==> src/rtl/mem_access_unit.sv <==
// Memory-stage load/store unit: issues word-aligned requests on a ready/valid
// data-memory bus, steers store lanes, extracts and extends load data, stalls
// the pipeline while an access is in flight, and faults hung accesses.
module mem_access_unit #(
  parameter int TIMEOUT = 64,
  parameter int CNT_W   = 8
) (
  input  logic        clk,
  input  logic        rst,
  input  logic        mem_read_MEM,
  input  logic        mem_write_MEM,
  input  logic [2:0]  funct3_MEM,
  input  logic [31:0] alu_result_MEM,
  input  logic [31:0] store_data_MEM,
  output logic        stall_MEM,
  output logic        mem_exc_MEM,
  output logic [31:0] mem_data_WB,
  output logic        dmem_req,
  output logic        dmem_we,
  output logic [31:0] dmem_addr,
  output logic [3:0]  dmem_be,
  output logic [31:0] dmem_wdata,
  input  logic        dmem_ready,
  input  logic        dmem_rvalid,
  input  logic [31:0] dmem_rdata
);

  typedef enum logic [1:0] {IDLE, REQ, WAIT, DONE} state_t;

  // Last cycle an access may spend in REQ+WAIT before it is declared hung.
  localparam logic [CNT_W-1:0] WD_LAST = CNT_W'((TIMEOUT > 0) ? TIMEOUT - 1 : 0);

  state_t           state;
  logic [CNT_W-1:0] wdog;
  logic [2:0]       f3_q;
  logic [1:0]       lane_q;

  logic        access, bad_f3, misal, fault, go, wd_hit;
  logic [3:0]  be_n;
  logic [31:0] wdata_n;
  logic [7:0]  ld_byte;
  logic [15:0] ld_half;
  logic [31:0] ld_val;

  // Decode legality and alignment of the instruction sitting in MEM.
  always_comb begin
    access = mem_read_MEM ^ mem_write_MEM;
    bad_f3 = (funct3_MEM == 3'b011) || (funct3_MEM[2] && funct3_MEM[1]) ||
             (mem_write_MEM && funct3_MEM[2]);
    misal  = ((funct3_MEM[1:0] == 2'b01) && alu_result_MEM[0]) ||
             ((funct3_MEM[1:0] == 2'b10) && (alu_result_MEM[1:0] != 2'b00));
    fault  = (mem_read_MEM && mem_write_MEM) || (access && (bad_f3 || misal));
    go     = access && !bad_f3 && !misal;
    wd_hit = (TIMEOUT > 0) && (wdog == WD_LAST);
  end

  // Stall from the issuing IDLE cycle through REQ/WAIT; DONE releases the pipe.
  always_comb begin
    stall_MEM = ((state == IDLE) && go) || (state == REQ) || (state == WAIT);
  end

  // Byte enables and lane-replicated write data; loads read the full word.
  always_comb begin
    be_n    = 4'b1111;
    wdata_n = 32'h0;
    if (mem_write_MEM) begin
      case (funct3_MEM[1:0])
        2'b00: begin
          be_n    = 4'b0001 << alu_result_MEM[1:0];
          wdata_n = {4{store_data_MEM[7:0]}};
        end
        2'b01: begin
          be_n    = alu_result_MEM[1] ? 4'b1100 : 4'b0011;
          wdata_n = {2{store_data_MEM[15:0]}};
        end
        default: begin
          be_n    = 4'b1111;
          wdata_n = store_data_MEM;
        end
      endcase
    end
  end

  // Pick the addressed lane of the returned word and extend it.
  always_comb begin
    ld_byte = dmem_rdata[{lane_q, 3'b000} +: 8];
    ld_half = lane_q[1] ? dmem_rdata[31:16] : dmem_rdata[15:0];
    case (f3_q)
      3'b000:  ld_val = {{24{ld_byte[7]}}, ld_byte};
      3'b001:  ld_val = {{16{ld_half[15]}}, ld_half};
      3'b100:  ld_val = {24'h0, ld_byte};
      3'b101:  ld_val = {16'h0, ld_half};
      default: ld_val = dmem_rdata;
    endcase
  end

  // Access sequencer with registered bus outputs, fault pulse and watchdog.
  always_ff @(posedge clk or posedge rst) begin
    if (rst) begin
      state       <= IDLE;
      wdog        <= '0;
      f3_q        <= 3'b0;
      lane_q      <= 2'b0;
      dmem_req    <= 1'b0;
      dmem_we     <= 1'b0;
      dmem_addr   <= 32'h0;
      dmem_be     <= 4'h0;
      dmem_wdata  <= 32'h0;
      mem_data_WB <= 32'h0;
      mem_exc_MEM <= 1'b0;
    end else begin
      mem_exc_MEM <= 1'b0;
      case (state)
        IDLE: begin
          wdog <= '0;
          if (go) begin
            dmem_req   <= 1'b1;
            dmem_we    <= mem_write_MEM;
            dmem_addr  <= {alu_result_MEM[31:2], 2'b00};
            dmem_be    <= be_n;
            dmem_wdata <= wdata_n;
            f3_q       <= funct3_MEM;
            lane_q     <= alu_result_MEM[1:0];
            state      <= REQ;
          end else if (fault) begin
            mem_exc_MEM <= 1'b1;
          end
        end
        REQ: begin
          // Acceptance wins over a watchdog expiring in the same cycle.
          if (dmem_ready) begin
            dmem_req <= 1'b0;
            wdog     <= wdog + 1'b1;
            state    <= dmem_we ? DONE : WAIT;
          end else if (wd_hit) begin
            dmem_req    <= 1'b0;
            mem_exc_MEM <= 1'b1;
            wdog        <= '0;
            state       <= DONE;
          end else begin
            wdog <= wdog + 1'b1;
          end
        end
        WAIT: begin
          if (dmem_rvalid) begin
            mem_data_WB <= ld_val;
            wdog        <= '0;
            state       <= DONE;
          end else if (wd_hit) begin
            mem_exc_MEM <= 1'b1;
            wdog        <= '0;
            state       <= DONE;
          end else begin
            wdog <= wdog + 1'b1;
          end
        end
        default: begin
          wdog  <= '0;
          state <= IDLE;
        end
      endcase
    end
  end

endmodule

==> config.mk <==
export PLATFORM = ihp-sg13g2
export DESIGN_NAME = mem_access_unit
export DESIGN_NICKNAME = d
export VERILOG_FILES = /design/src/rtl/mem_access_unit.sv
export SDC_FILE = /design/constraint.sdc
export NUM_CORES = 1
export LEC_CHECK = 0
export BUFFER_PORTS_ARGS = -buffer_cell sg13g2_buf_4
export CORE_AREA = 22 22 166 169
export CTS_CLUSTER_SIZE = 7
export DETAILED_ROUTE_END_ITERATION = 8
export DIE_AREA = 0 0 188 191
export PLACE_DENSITY = 0.81
export SLEW_MARGIN = 5
export SYNTH_ARGS = -nofsm -noshare
export SYNTH_HDL_FRONTEND = slang
export SYNTH_SLANG_ARGS = --single-unit
==> constraint.sdc <==
create_clock -name clk -period 4.1 [get_ports clk]
set_input_delay 1.025 -clock clk [delete_from_list [all_inputs] [get_ports clk]]
set_output_delay 1.025 -clock clk [all_outputs]
set_load 0.03 [all_outputs]
=== Yosys cells after proc, flatten, opt, wreduce, memory -nomap -nowiden ===
Index checks and enable logic that the tools add are counted.

* Flip-flop bits (word level): 116
* Bits in latches: 0
* RAM bits: 0
* Memory bits (read-only): 0
* Input bits: 105
* Output and inout port bits: 104
* Logic and storage cells: 79
* Memories kept: 0

* Add/subtract/negate cells: 1
* Multipliers: 0
* Div/mod/pow operators: 0
* Magnitude comparators: 0
* Equality and inequality tests: 11
* Shift-type cells: 2
* Mux-type cells: 27
* Bitwise logic cells: 1
* Reduce and logical (&&, ||, !) cells: 26

{| class="wikitable"
|+ Operators by type and width
! kind !! count
|-
| one-hot mux 32 bit (4 select lines) || 1
|-
| one-hot mux 32 bit (2 select lines) || 1
|-
| two-way mux 32 bit || 1
|-
| indexed part select 32 x 6 -> 8 bit || 1
|-
| two-way mux 8 bit || 3
|-
| two-way mux 16 bit || 1
|-
| one-hot mux 8 bit (2 select lines) || 1
|-
| logical AND 1 bit || 9
|-
| two-way mux 1 bit || 9
|-
| adder 8 x 1 -> 8 bit (second input constant) || 1
|-
| == test 8 x 6 -> 1 bit (second input constant) || 1
|-
| two-way mux 2 bit || 4
|-
| two-way mux 4 bit || 2
|-
| one-hot mux 4 bit (2 select lines) || 1
|-
| logical OR 1 bit || 7
|-
| == test 3 bit (second input constant) || 2
|-
| one-hot mux 2 bit (3 select lines) || 1
|-
| == test 2 x 1 -> 1 bit (second input constant) || 2
|-
| == test 2 bit (second input constant) || 2
|-
| logical NOT 2 bit || 2
|-
| AND reduction 2 bit || 2
|-
| nonzero test 2 bit || 2
|-
| << shifter 1 x 2 -> 4 bit (first input constant) || 1
|-
| == test 3 x 1 -> 1 bit (second input constant) || 1
|-
| other kinds (9) || 10
|}

=== Logic depth before layout (Yosys ltp) ===
Gate-level depths: netlist of the first run.

* Word-level depth: 9
* Gate-level depth with buffers: 8
* Depth with buffers taken out: 4

=== Worst setup path after synthesis of the first run ===
OpenSTA, ideal clock, no wires.

* Kind: input -> output
* Start point: in funct3_MEM[0]
* End point: out stall_MEM
* Arrival time: 1.698 ns
* Required time: 3.075 ns
* Setup slack: 1.377 ns
* Stages: 6
* Buffers on the path: 2
* Cells stage by stage: buf_4 o21ai_1 and2_2 buf_8 nand3_1 a21oi_1

* Cells in the longest elaborated chain, start to end: 9
* Elaborated cells on any way between the ends: 15
* Those cells by class: eq/ne: 3; reduce/logical: 12

{| class="wikitable"
|+ RTL lines
! what !! RTL line !! text
|-
| start, declared || 12 || <nowiki>input logic [2:0] funct3_MEM,</nowiki>
|-
| == test 3 x 2 -> 1 bit || 48 || <nowiki>bad_f3 = (funct3_MEM == 3'b011) || (funct3_MEM[2] && funct3_MEM[1]) ||</nowiki>
|-
| logical OR 1 bit (2 in series) || 48 ||
|-
| logical NOT 1 bit || 53 || <nowiki>go = access && !bad_f3 && !misal;</nowiki>
|-
| logical AND 1 bit || 53 ||
|-
| logical AND 1 bit (*) || 53 ||
|-
| logical AND 1 bit (*) || 59 || <nowiki>stall_MEM = ((state == IDLE) && go) || (state == REQ) || (state == WAIT);</nowiki>
|-
| logical OR 1 bit (*) (2 in series) || 59 ||
|-
| end, declared || 15 || <nowiki>output logic stall_MEM,</nowiki>
|}

Every way passes the cells marked *; elsewhere a longest branch is shown, timed or not.

=== Worst setup path in the final report of the first run ===
* Start point: in mem_read_MEM
* End point: out stall_MEM

* Cells in the longest elaborated chain, start to end: 6

{| class="wikitable"
|+ RTL lines
! what !! RTL line !! text
|-
| start, declared || 10 || <nowiki>input logic mem_read_MEM,</nowiki>
|-
| XOR 1 bit || 47 || <nowiki>access = mem_read_MEM ^ mem_write_MEM;</nowiki>
|-
| logical AND 1 bit (2 in series) || 53 ||
|-
| logical AND 1 bit || 59 ||
|-
| logical OR 1 bit (2 in series) || 59 ||
|}

Every way passes these cells.

==> results.toml, run 1 <==
[cts]
clockBufferDepth = 3
root_buffer = "buf_8"
postCtsSetupRepairBufs = 0
path_clk_slew_ns = 0.02
cts_tree = "done"
cts_resized = 0
cts_buffers = 49
hold_buffers = 0
cts_sinks = 116
h-tree-depth = 5
clock_latency_ns = 0.36

[synth]
synth_area_mm2 = 0.01053
ys_warn_count = 1
syn_inst = 562
synth_cell_types = 30
synth.avg_cell_area_um2 = 18.74
ys_seq_elements = 116
synth_seq_area_share = 0.5396

[power_and_ir_drop]
pwr-share-clk = 0.277
power_density_mw_per_mm2 = 387.0
p_leak_nw = 502.1
power_switching_mw = 1.640
internal_power_mw = 4.189
p_comb_frac = 0.306
swShare = 0.2813
peakVddDrop_mv = 3.055
seqPwrFrac = 0.417
total_power_mw = 5.829

[worst_setup_path]
path_max_fanout = 4
critPathLaunchType = "input pin"
r2r_cells = 5
reg2reg_from = "state[1]$_DFFE_PP0P_"
critPathKind = "in2out"
cp.required_ns = 3.07
worstSetupEndpointType = "output pin"
rrSetupSlack_ns = 2.47
critPathArrivalTime_ns = 1.72
rr_endpoint = "dmem_addr[6]$_DFFE_PP0P_"

[sta]
drv_fanout = 1
timing.hold.ws_ns = 0.2994
setup_tns_ns = 0
finalSetupViolations = 0
clock-skew-final_ns = 0.007576
rsz0062_at_grt = "false"
slew_viol_final = 0
post-route-period-util = 0.6687
fmax_mhz = 364.7
slew_headroom = 0.7828
hold_violations = 0
period_needed_ns = 2.742
worst_pin_slew_ns = 0.5446

[status]
status = "complete, but fails checks"
violations = "max-fanout violations"

[drt]
highest_layer = "Metal4"
wl_metal4_um = 697
first_pass_iters = 5
routed-wl-metal3_um = 12050
wirelength_um = 26560
drc = 0
wl_metal2_um = 13810
ant_nets = 0
num_vias = 5162
drtIter0Drc = 391
wl_per_cell_um = 31.43
avgViaCountPerCell = 6.109

[placed_design]
portBuffers = 206
gp_congestion = 0.6114
dp_hpwl_um = 21340

[floorplan]
taps = 0
coreArea_mm2 = 0.02062
die_area_mm2 = 0.03591
start_util = 0.5109
io_pins = 209
die_y_um = 191
die_width_um = 188
rows = 38

[hold_path]
hold_depth = 2
min_to = "dmem_wdata[17]$_DFFE_PP0P_"
hp-class = "reg2reg"
min_from = "dmem_wdata[17]$_DFFE_PP0P_"

[final_layout]
antennaDiodeCount = 0
layout_common_cells = "buf_4, dfrbpq_1, mux2_1"
nets = 940
final_common_cell = "buf_4"
synthToLayoutAreaGrowth_pct = 43.01
drive_gt1_frac = 0.3053

[global_route]
grt_max_degree = 17
grt_pass1_vias = 5385
grtUsageTotal = 0.09942
grt_pass1_wl_um = 40260
antenna_found_initial = 0
gr-total-overflow = 0

[job]
max_cap_violations = 0
## how the worst max path moves through the flow
stage                        startpoint                        end  slack (ns)  cells past startpoint
final                      mem_read_MEM                  stall_MEM        1.36                      6
after CTS                 funct3_MEM[2]                  stall_MEM        1.35                      6
after detailed placement  funct3_MEM[1]                  stall_MEM        1.36                      6
after floorplan                     rst  dmem_addr[10]$_DFFE_PP0P_        0.88                      1
after global routing      funct3_MEM[2]                  stall_MEM        1.30                      6
after global placement    funct3_MEM[1]                  stall_MEM        1.40                      6
## stage by stage
| step | setup slack (ns) | utilization | cell area [um^2] | std cells |
|---|---|---|---|---|
| after floorplan | 0.8784 | - | 10540 | 563 |
| after detailed placement | 1.356 | 0.6546 | 13490 | 784 |
| after CTS | 1.354 | 0.7307 | 15060 | 845 |
| final | 1.358 | 0.7307 | 15060 | 845 |
| after global routing | 1.296 | 0.7307 | 15060 | 845 |
| after global placement | 1.400 | 0.6546 | 13490 | 784 |
## worst max-delay path: stages
cell and delay, ns:
buf_4 0.06, o21ai_1 0.11, and2_2 0.14, nand3_1 0.13, a21oi_1 0.12, buf_4 0.13
## cell families (layout without fill, tap and decap cells)
kind of cell,Yosys count,after routing,share of synthesized area
buffers and inverters,94,376,0.07098
multiplexers,81,81,0.1395
AND/OR/NAND/NOR,170,170,0.1494
flip-flops,116,116,0.5396
AO/OA/AOI/OAI,94,94,0.09160
XOR/XNOR,6,6,0.008269
other,1,2,0.0006891
## registers in the layout, indices dropped and copies added, names as in the netlist
name	count
wdog	8
mem_exc_MEM	1
dmem_we	1
mem_data_WB	32
dmem_req	1
dmem_wdata	32
dmem_addr	30
state	2
f3_q	3
lane_q	2
dmem_be	4
## power groups by stage
stage / combinational, mW / clock, mW / sequential [mW]
floorplan: 0.617 / 0 / 2.78
global placement: 1.75 / 0 / 2.43
detailed placement: 1.78 / 0 / 2.44
CTS: 1.80 / 1.62 / 2.44
global route: 1.90 / 1.68 / 2.48
finish: 1.78 / 1.61 / 2.43
## Yosys cell counts (all sizes together)
master | n | area share
or2 | 2 | 0.0017
o21ai | 47 | 0.040
xnor2 | 2 | 0.0028
and3 | 2 | 0.0024
xor2 | 4 | 0.0055
a21oi | 13 | 0.011
a21o | 10 | 0.012
nand4 | 26 | 0.027
nand2b | 7 | 0.0060
nor2 | 16 | 0.011
and2 | 17 | 0.015
nor3 | 1 | 0.0016
nand3b | 7 | 0.0084
nand3 | 43 | 0.037
a22oi | 15 | 0.015
tielo | 1 | 0.00069
a221oi | 9 | 0.012
and4 | 3 | 0.0041
nand2 | 31 | 0.021
or3 | 2 | 0.0024
nor2b | 13 | 0.011
buf | 50 | 0.048
dfrbpq | 116 | 0.54
mux2 | 81 | 0.14
inv | 44 | 0.023
## routing by layer
| metal | vias to the layer above | GRT usage |
|---|---|---|
| Metal1 | 2605 | - |
| Metal2 | 2418 | 0.2548 |
| Metal3 | 139 | 0.1551 |
| Metal4 | 0 | 0 |
| Metal5 | - | 0 |
## cell type report
cell class | count | area [um^2]
multi-input combinational | 351 | 4095
timing repair buffer | 271 | 3462
inverter | 44 | 239.5
tie | 2 | 14.52
sequential | 116 | 5683
clock inverter | 12 | 65.32
fill | 842 | 5552
clock buffer | 49 | 1504
No activity file was read; power rests on OpenSTA's default activity.
==> inputs of run 2 (changes only) <==
--- a/config.mk
+++ b/config.mk
@@ -6,11 +6,11 @@
 export NUM_CORES = 1
 export LEC_CHECK = 0
 export BUFFER_PORTS_ARGS = -buffer_cell sg13g2_buf_4
-export CORE_AREA = 22 22 166 169
+export CORE_AREA = 22 22 173 176
 export CTS_CLUSTER_SIZE = 7
 export DETAILED_ROUTE_END_ITERATION = 8
-export DIE_AREA = 0 0 188 191
-export PLACE_DENSITY = 0.81
+export DIE_AREA = 0 0 195 198
+export PLACE_DENSITY = 0.78
 export SLEW_MARGIN = 5
 export SYNTH_ARGS = -nofsm -noshare
 export SYNTH_HDL_FRONTEND = slang
==> constraint.sdc (replaced) <==
create_clock -name clk -period 2.49 [get_ports clk]
set_input_delay 0.6225 -clock clk [delete_from_list [all_inputs] [get_ports clk]]
set_output_delay 0.6225 -clock clk [all_outputs]
set_load 0.03 [all_outputs]
==> run 2 against run 1 <==
Against the previous run: the flow still finishes with violations (max-fanout violations); combinational power grew 65%; register-to-register slack worse by 1.5 ns; worst setup slack lost 0.93 ns; clock power grew 65%; critical endpoint unchanged; largest power group unchanged.
==> results.toml, run 2 (synthesis results as in run 1) <==
[worst_setup_path]
critPathArrivalTime_ns = 1.44
rrSetupSlack_ns = 0.99
critPathKind = "in2out"
cp.required_ns = 1.87
path_max_fanout = 8
worstSetupEndpointType = "output pin"
critPathLaunchType = "input pin"

[drt]
drtIter0Drc = 402
wirelength_um = 26130
ant_nets = 0
avgViaCountPerCell = 6.022
num_vias = 5101
drc = 0
first_pass_iters = 4
wl_per_cell_um = 30.85

[sta]
finalSetupViolations = 0
rsz0062_at_grt = "false"
clock-skew-final_ns = 0.01057
period_needed_ns = 2.064
drv_fanout = 1
setup_tns_ns = 0
post-route-period-util = 0.8288
hold_violations = 0
slew_headroom = 0.8200
fmax_mhz = 484.5
worst_pin_slew_ns = 0.4513
slew_viol_final = 0

[cts]
cts_resized = 0
h-tree-depth = 5
cts_tree = "done"
cts_buffers = 49
clockBufferDepth = 3
clock_latency_ns = 0.36
root_buffer = "buf_8"
path_clk_slew_ns = 0.03
hold_buffers = 0
postCtsSetupRepairBufs = 0
cts_sinks = 116

[power_and_ir_drop]
power_density_mw_per_mm2 = 635.8
peakVddDrop_mv = 4.595
p_leak_nw = 631.6
total_power_mw = 9.592

[global_route]
gr-total-overflow = 0
antenna_found_initial = 0
grt_pass1_wl_um = 39050
grt_pass1_vias = 5318
grt_max_degree = 17
grtUsageTotal = 0.08933

[placed_design]
gp_congestion = 0.6119
dp_hpwl_um = 21360
portBuffers = 206
dp.cells = 786

[final_layout]
reg.largest.list = "dmem_wdata: 32 flops, mem_data_WB: 32 flops, dmem_addr: 30 flops"
fill_cells = 1031
fin_cells = 847
synthToLayoutAreaGrowth_pct = 43.24
layout_common_cells = "buf_4, dfrbpq_1, mux2_1"
nets = 942
drive_gt1_frac = 0.3105
final_common_cell = "buf_4"
antennaDiodeCount = 0

[floorplan]
die_width_um = 195
taps = 0
io_pins = 209
rows = 40
coreArea_mm2 = 0.02279
die_area_mm2 = 0.03861
start_util = 0.4622
die_y_um = 198

[status]
status = "complete, but fails checks"
violations = "max-fanout violations"

[hold_path]
hp-class = "reg2reg"

[job]
max_cap_violations = 0
-- run 2: critical path: stages --
cell	delay, ns
buf_4	0.09
buf_2	0.13
o21ai_1	0.11
and2_2	0.15
nand3_1	0.11
a21oi_1	0.11
buf_4	0.13
-- run 2: path summary, 6_finish.rpt --
| path | start | endpoint | cells after the start |
|---|---|---|---|
| max in group asynchronous | rst | mem_data_WB[7]$_DFFE_PP0P_ | 5 |
| min in group asynchronous | rst | mem_data_WB[29]$_DFFE_PP0P_ | 2 |
| setup reg to reg | lane_q[1]$_DFFE_PP0P_ | mem_data_WB[18]$_DFFE_PP0P_ | 7 |
| hold reg to reg | mem_data_WB[1]$_DFFE_PP0P_ | mem_data_WB[1]$_DFFE_PP0P_ | 2 |
| setup / recovery | funct3_MEM[1] | stall_MEM | 7 |
| hold / removal | mem_data_WB[1]$_DFFE_PP0P_ | mem_data_WB[1]$_DFFE_PP0P_ | 2 |
-- run 2: power breakdown --
| part | internal, mW | switching [mW] |
|---|---|---|
| sequential | 3.65 | 0.351 |
| combinational | 1.34 | 1.60 |
| clock | 1.91 | 0.743 |
-- run 2: metal layers --
metal | up-vias | wire [um] | track usage | share of wire
Metal5 | - | 0 | 0 | 0
Metal3 | 112 | 12270 | 0.1491 | 0.47
Metal2 | 2377 | 13160 | 0.2155 | 0.50
Metal1 | 2612 | - | - | -
Metal4 | 0 | 691 | 0.0004650 | 0.026
-- run 2: cell type report --
class                      count  area [um^2]  area share
sequential                   116         5683      0.3767
tie                            2        14.52   0.0009621
timing repair buffer         273         3484      0.2309
clock buffer                  49         1504     0.09970
clock inverter                12        65.32    0.004330
inverter                      44        241.3     0.01600
multi-input combinational    351         4095      0.2714
-- run 2: through the flow --
step,setup slack [ns],utilization,area (um^2),hold slack [ns]
after floorplan,0.5721,-,10540,0.2809
after detailed placement,0.4308,0.5932,13520,0.2841
after global routing,0.3458,0.6620,15090,0.3121
after global placement,0.4509,0.5932,13520,0.2766
final,0.4262,0.6620,15090,0.2928
after CTS,0.4336,0.6620,15090,0.2925
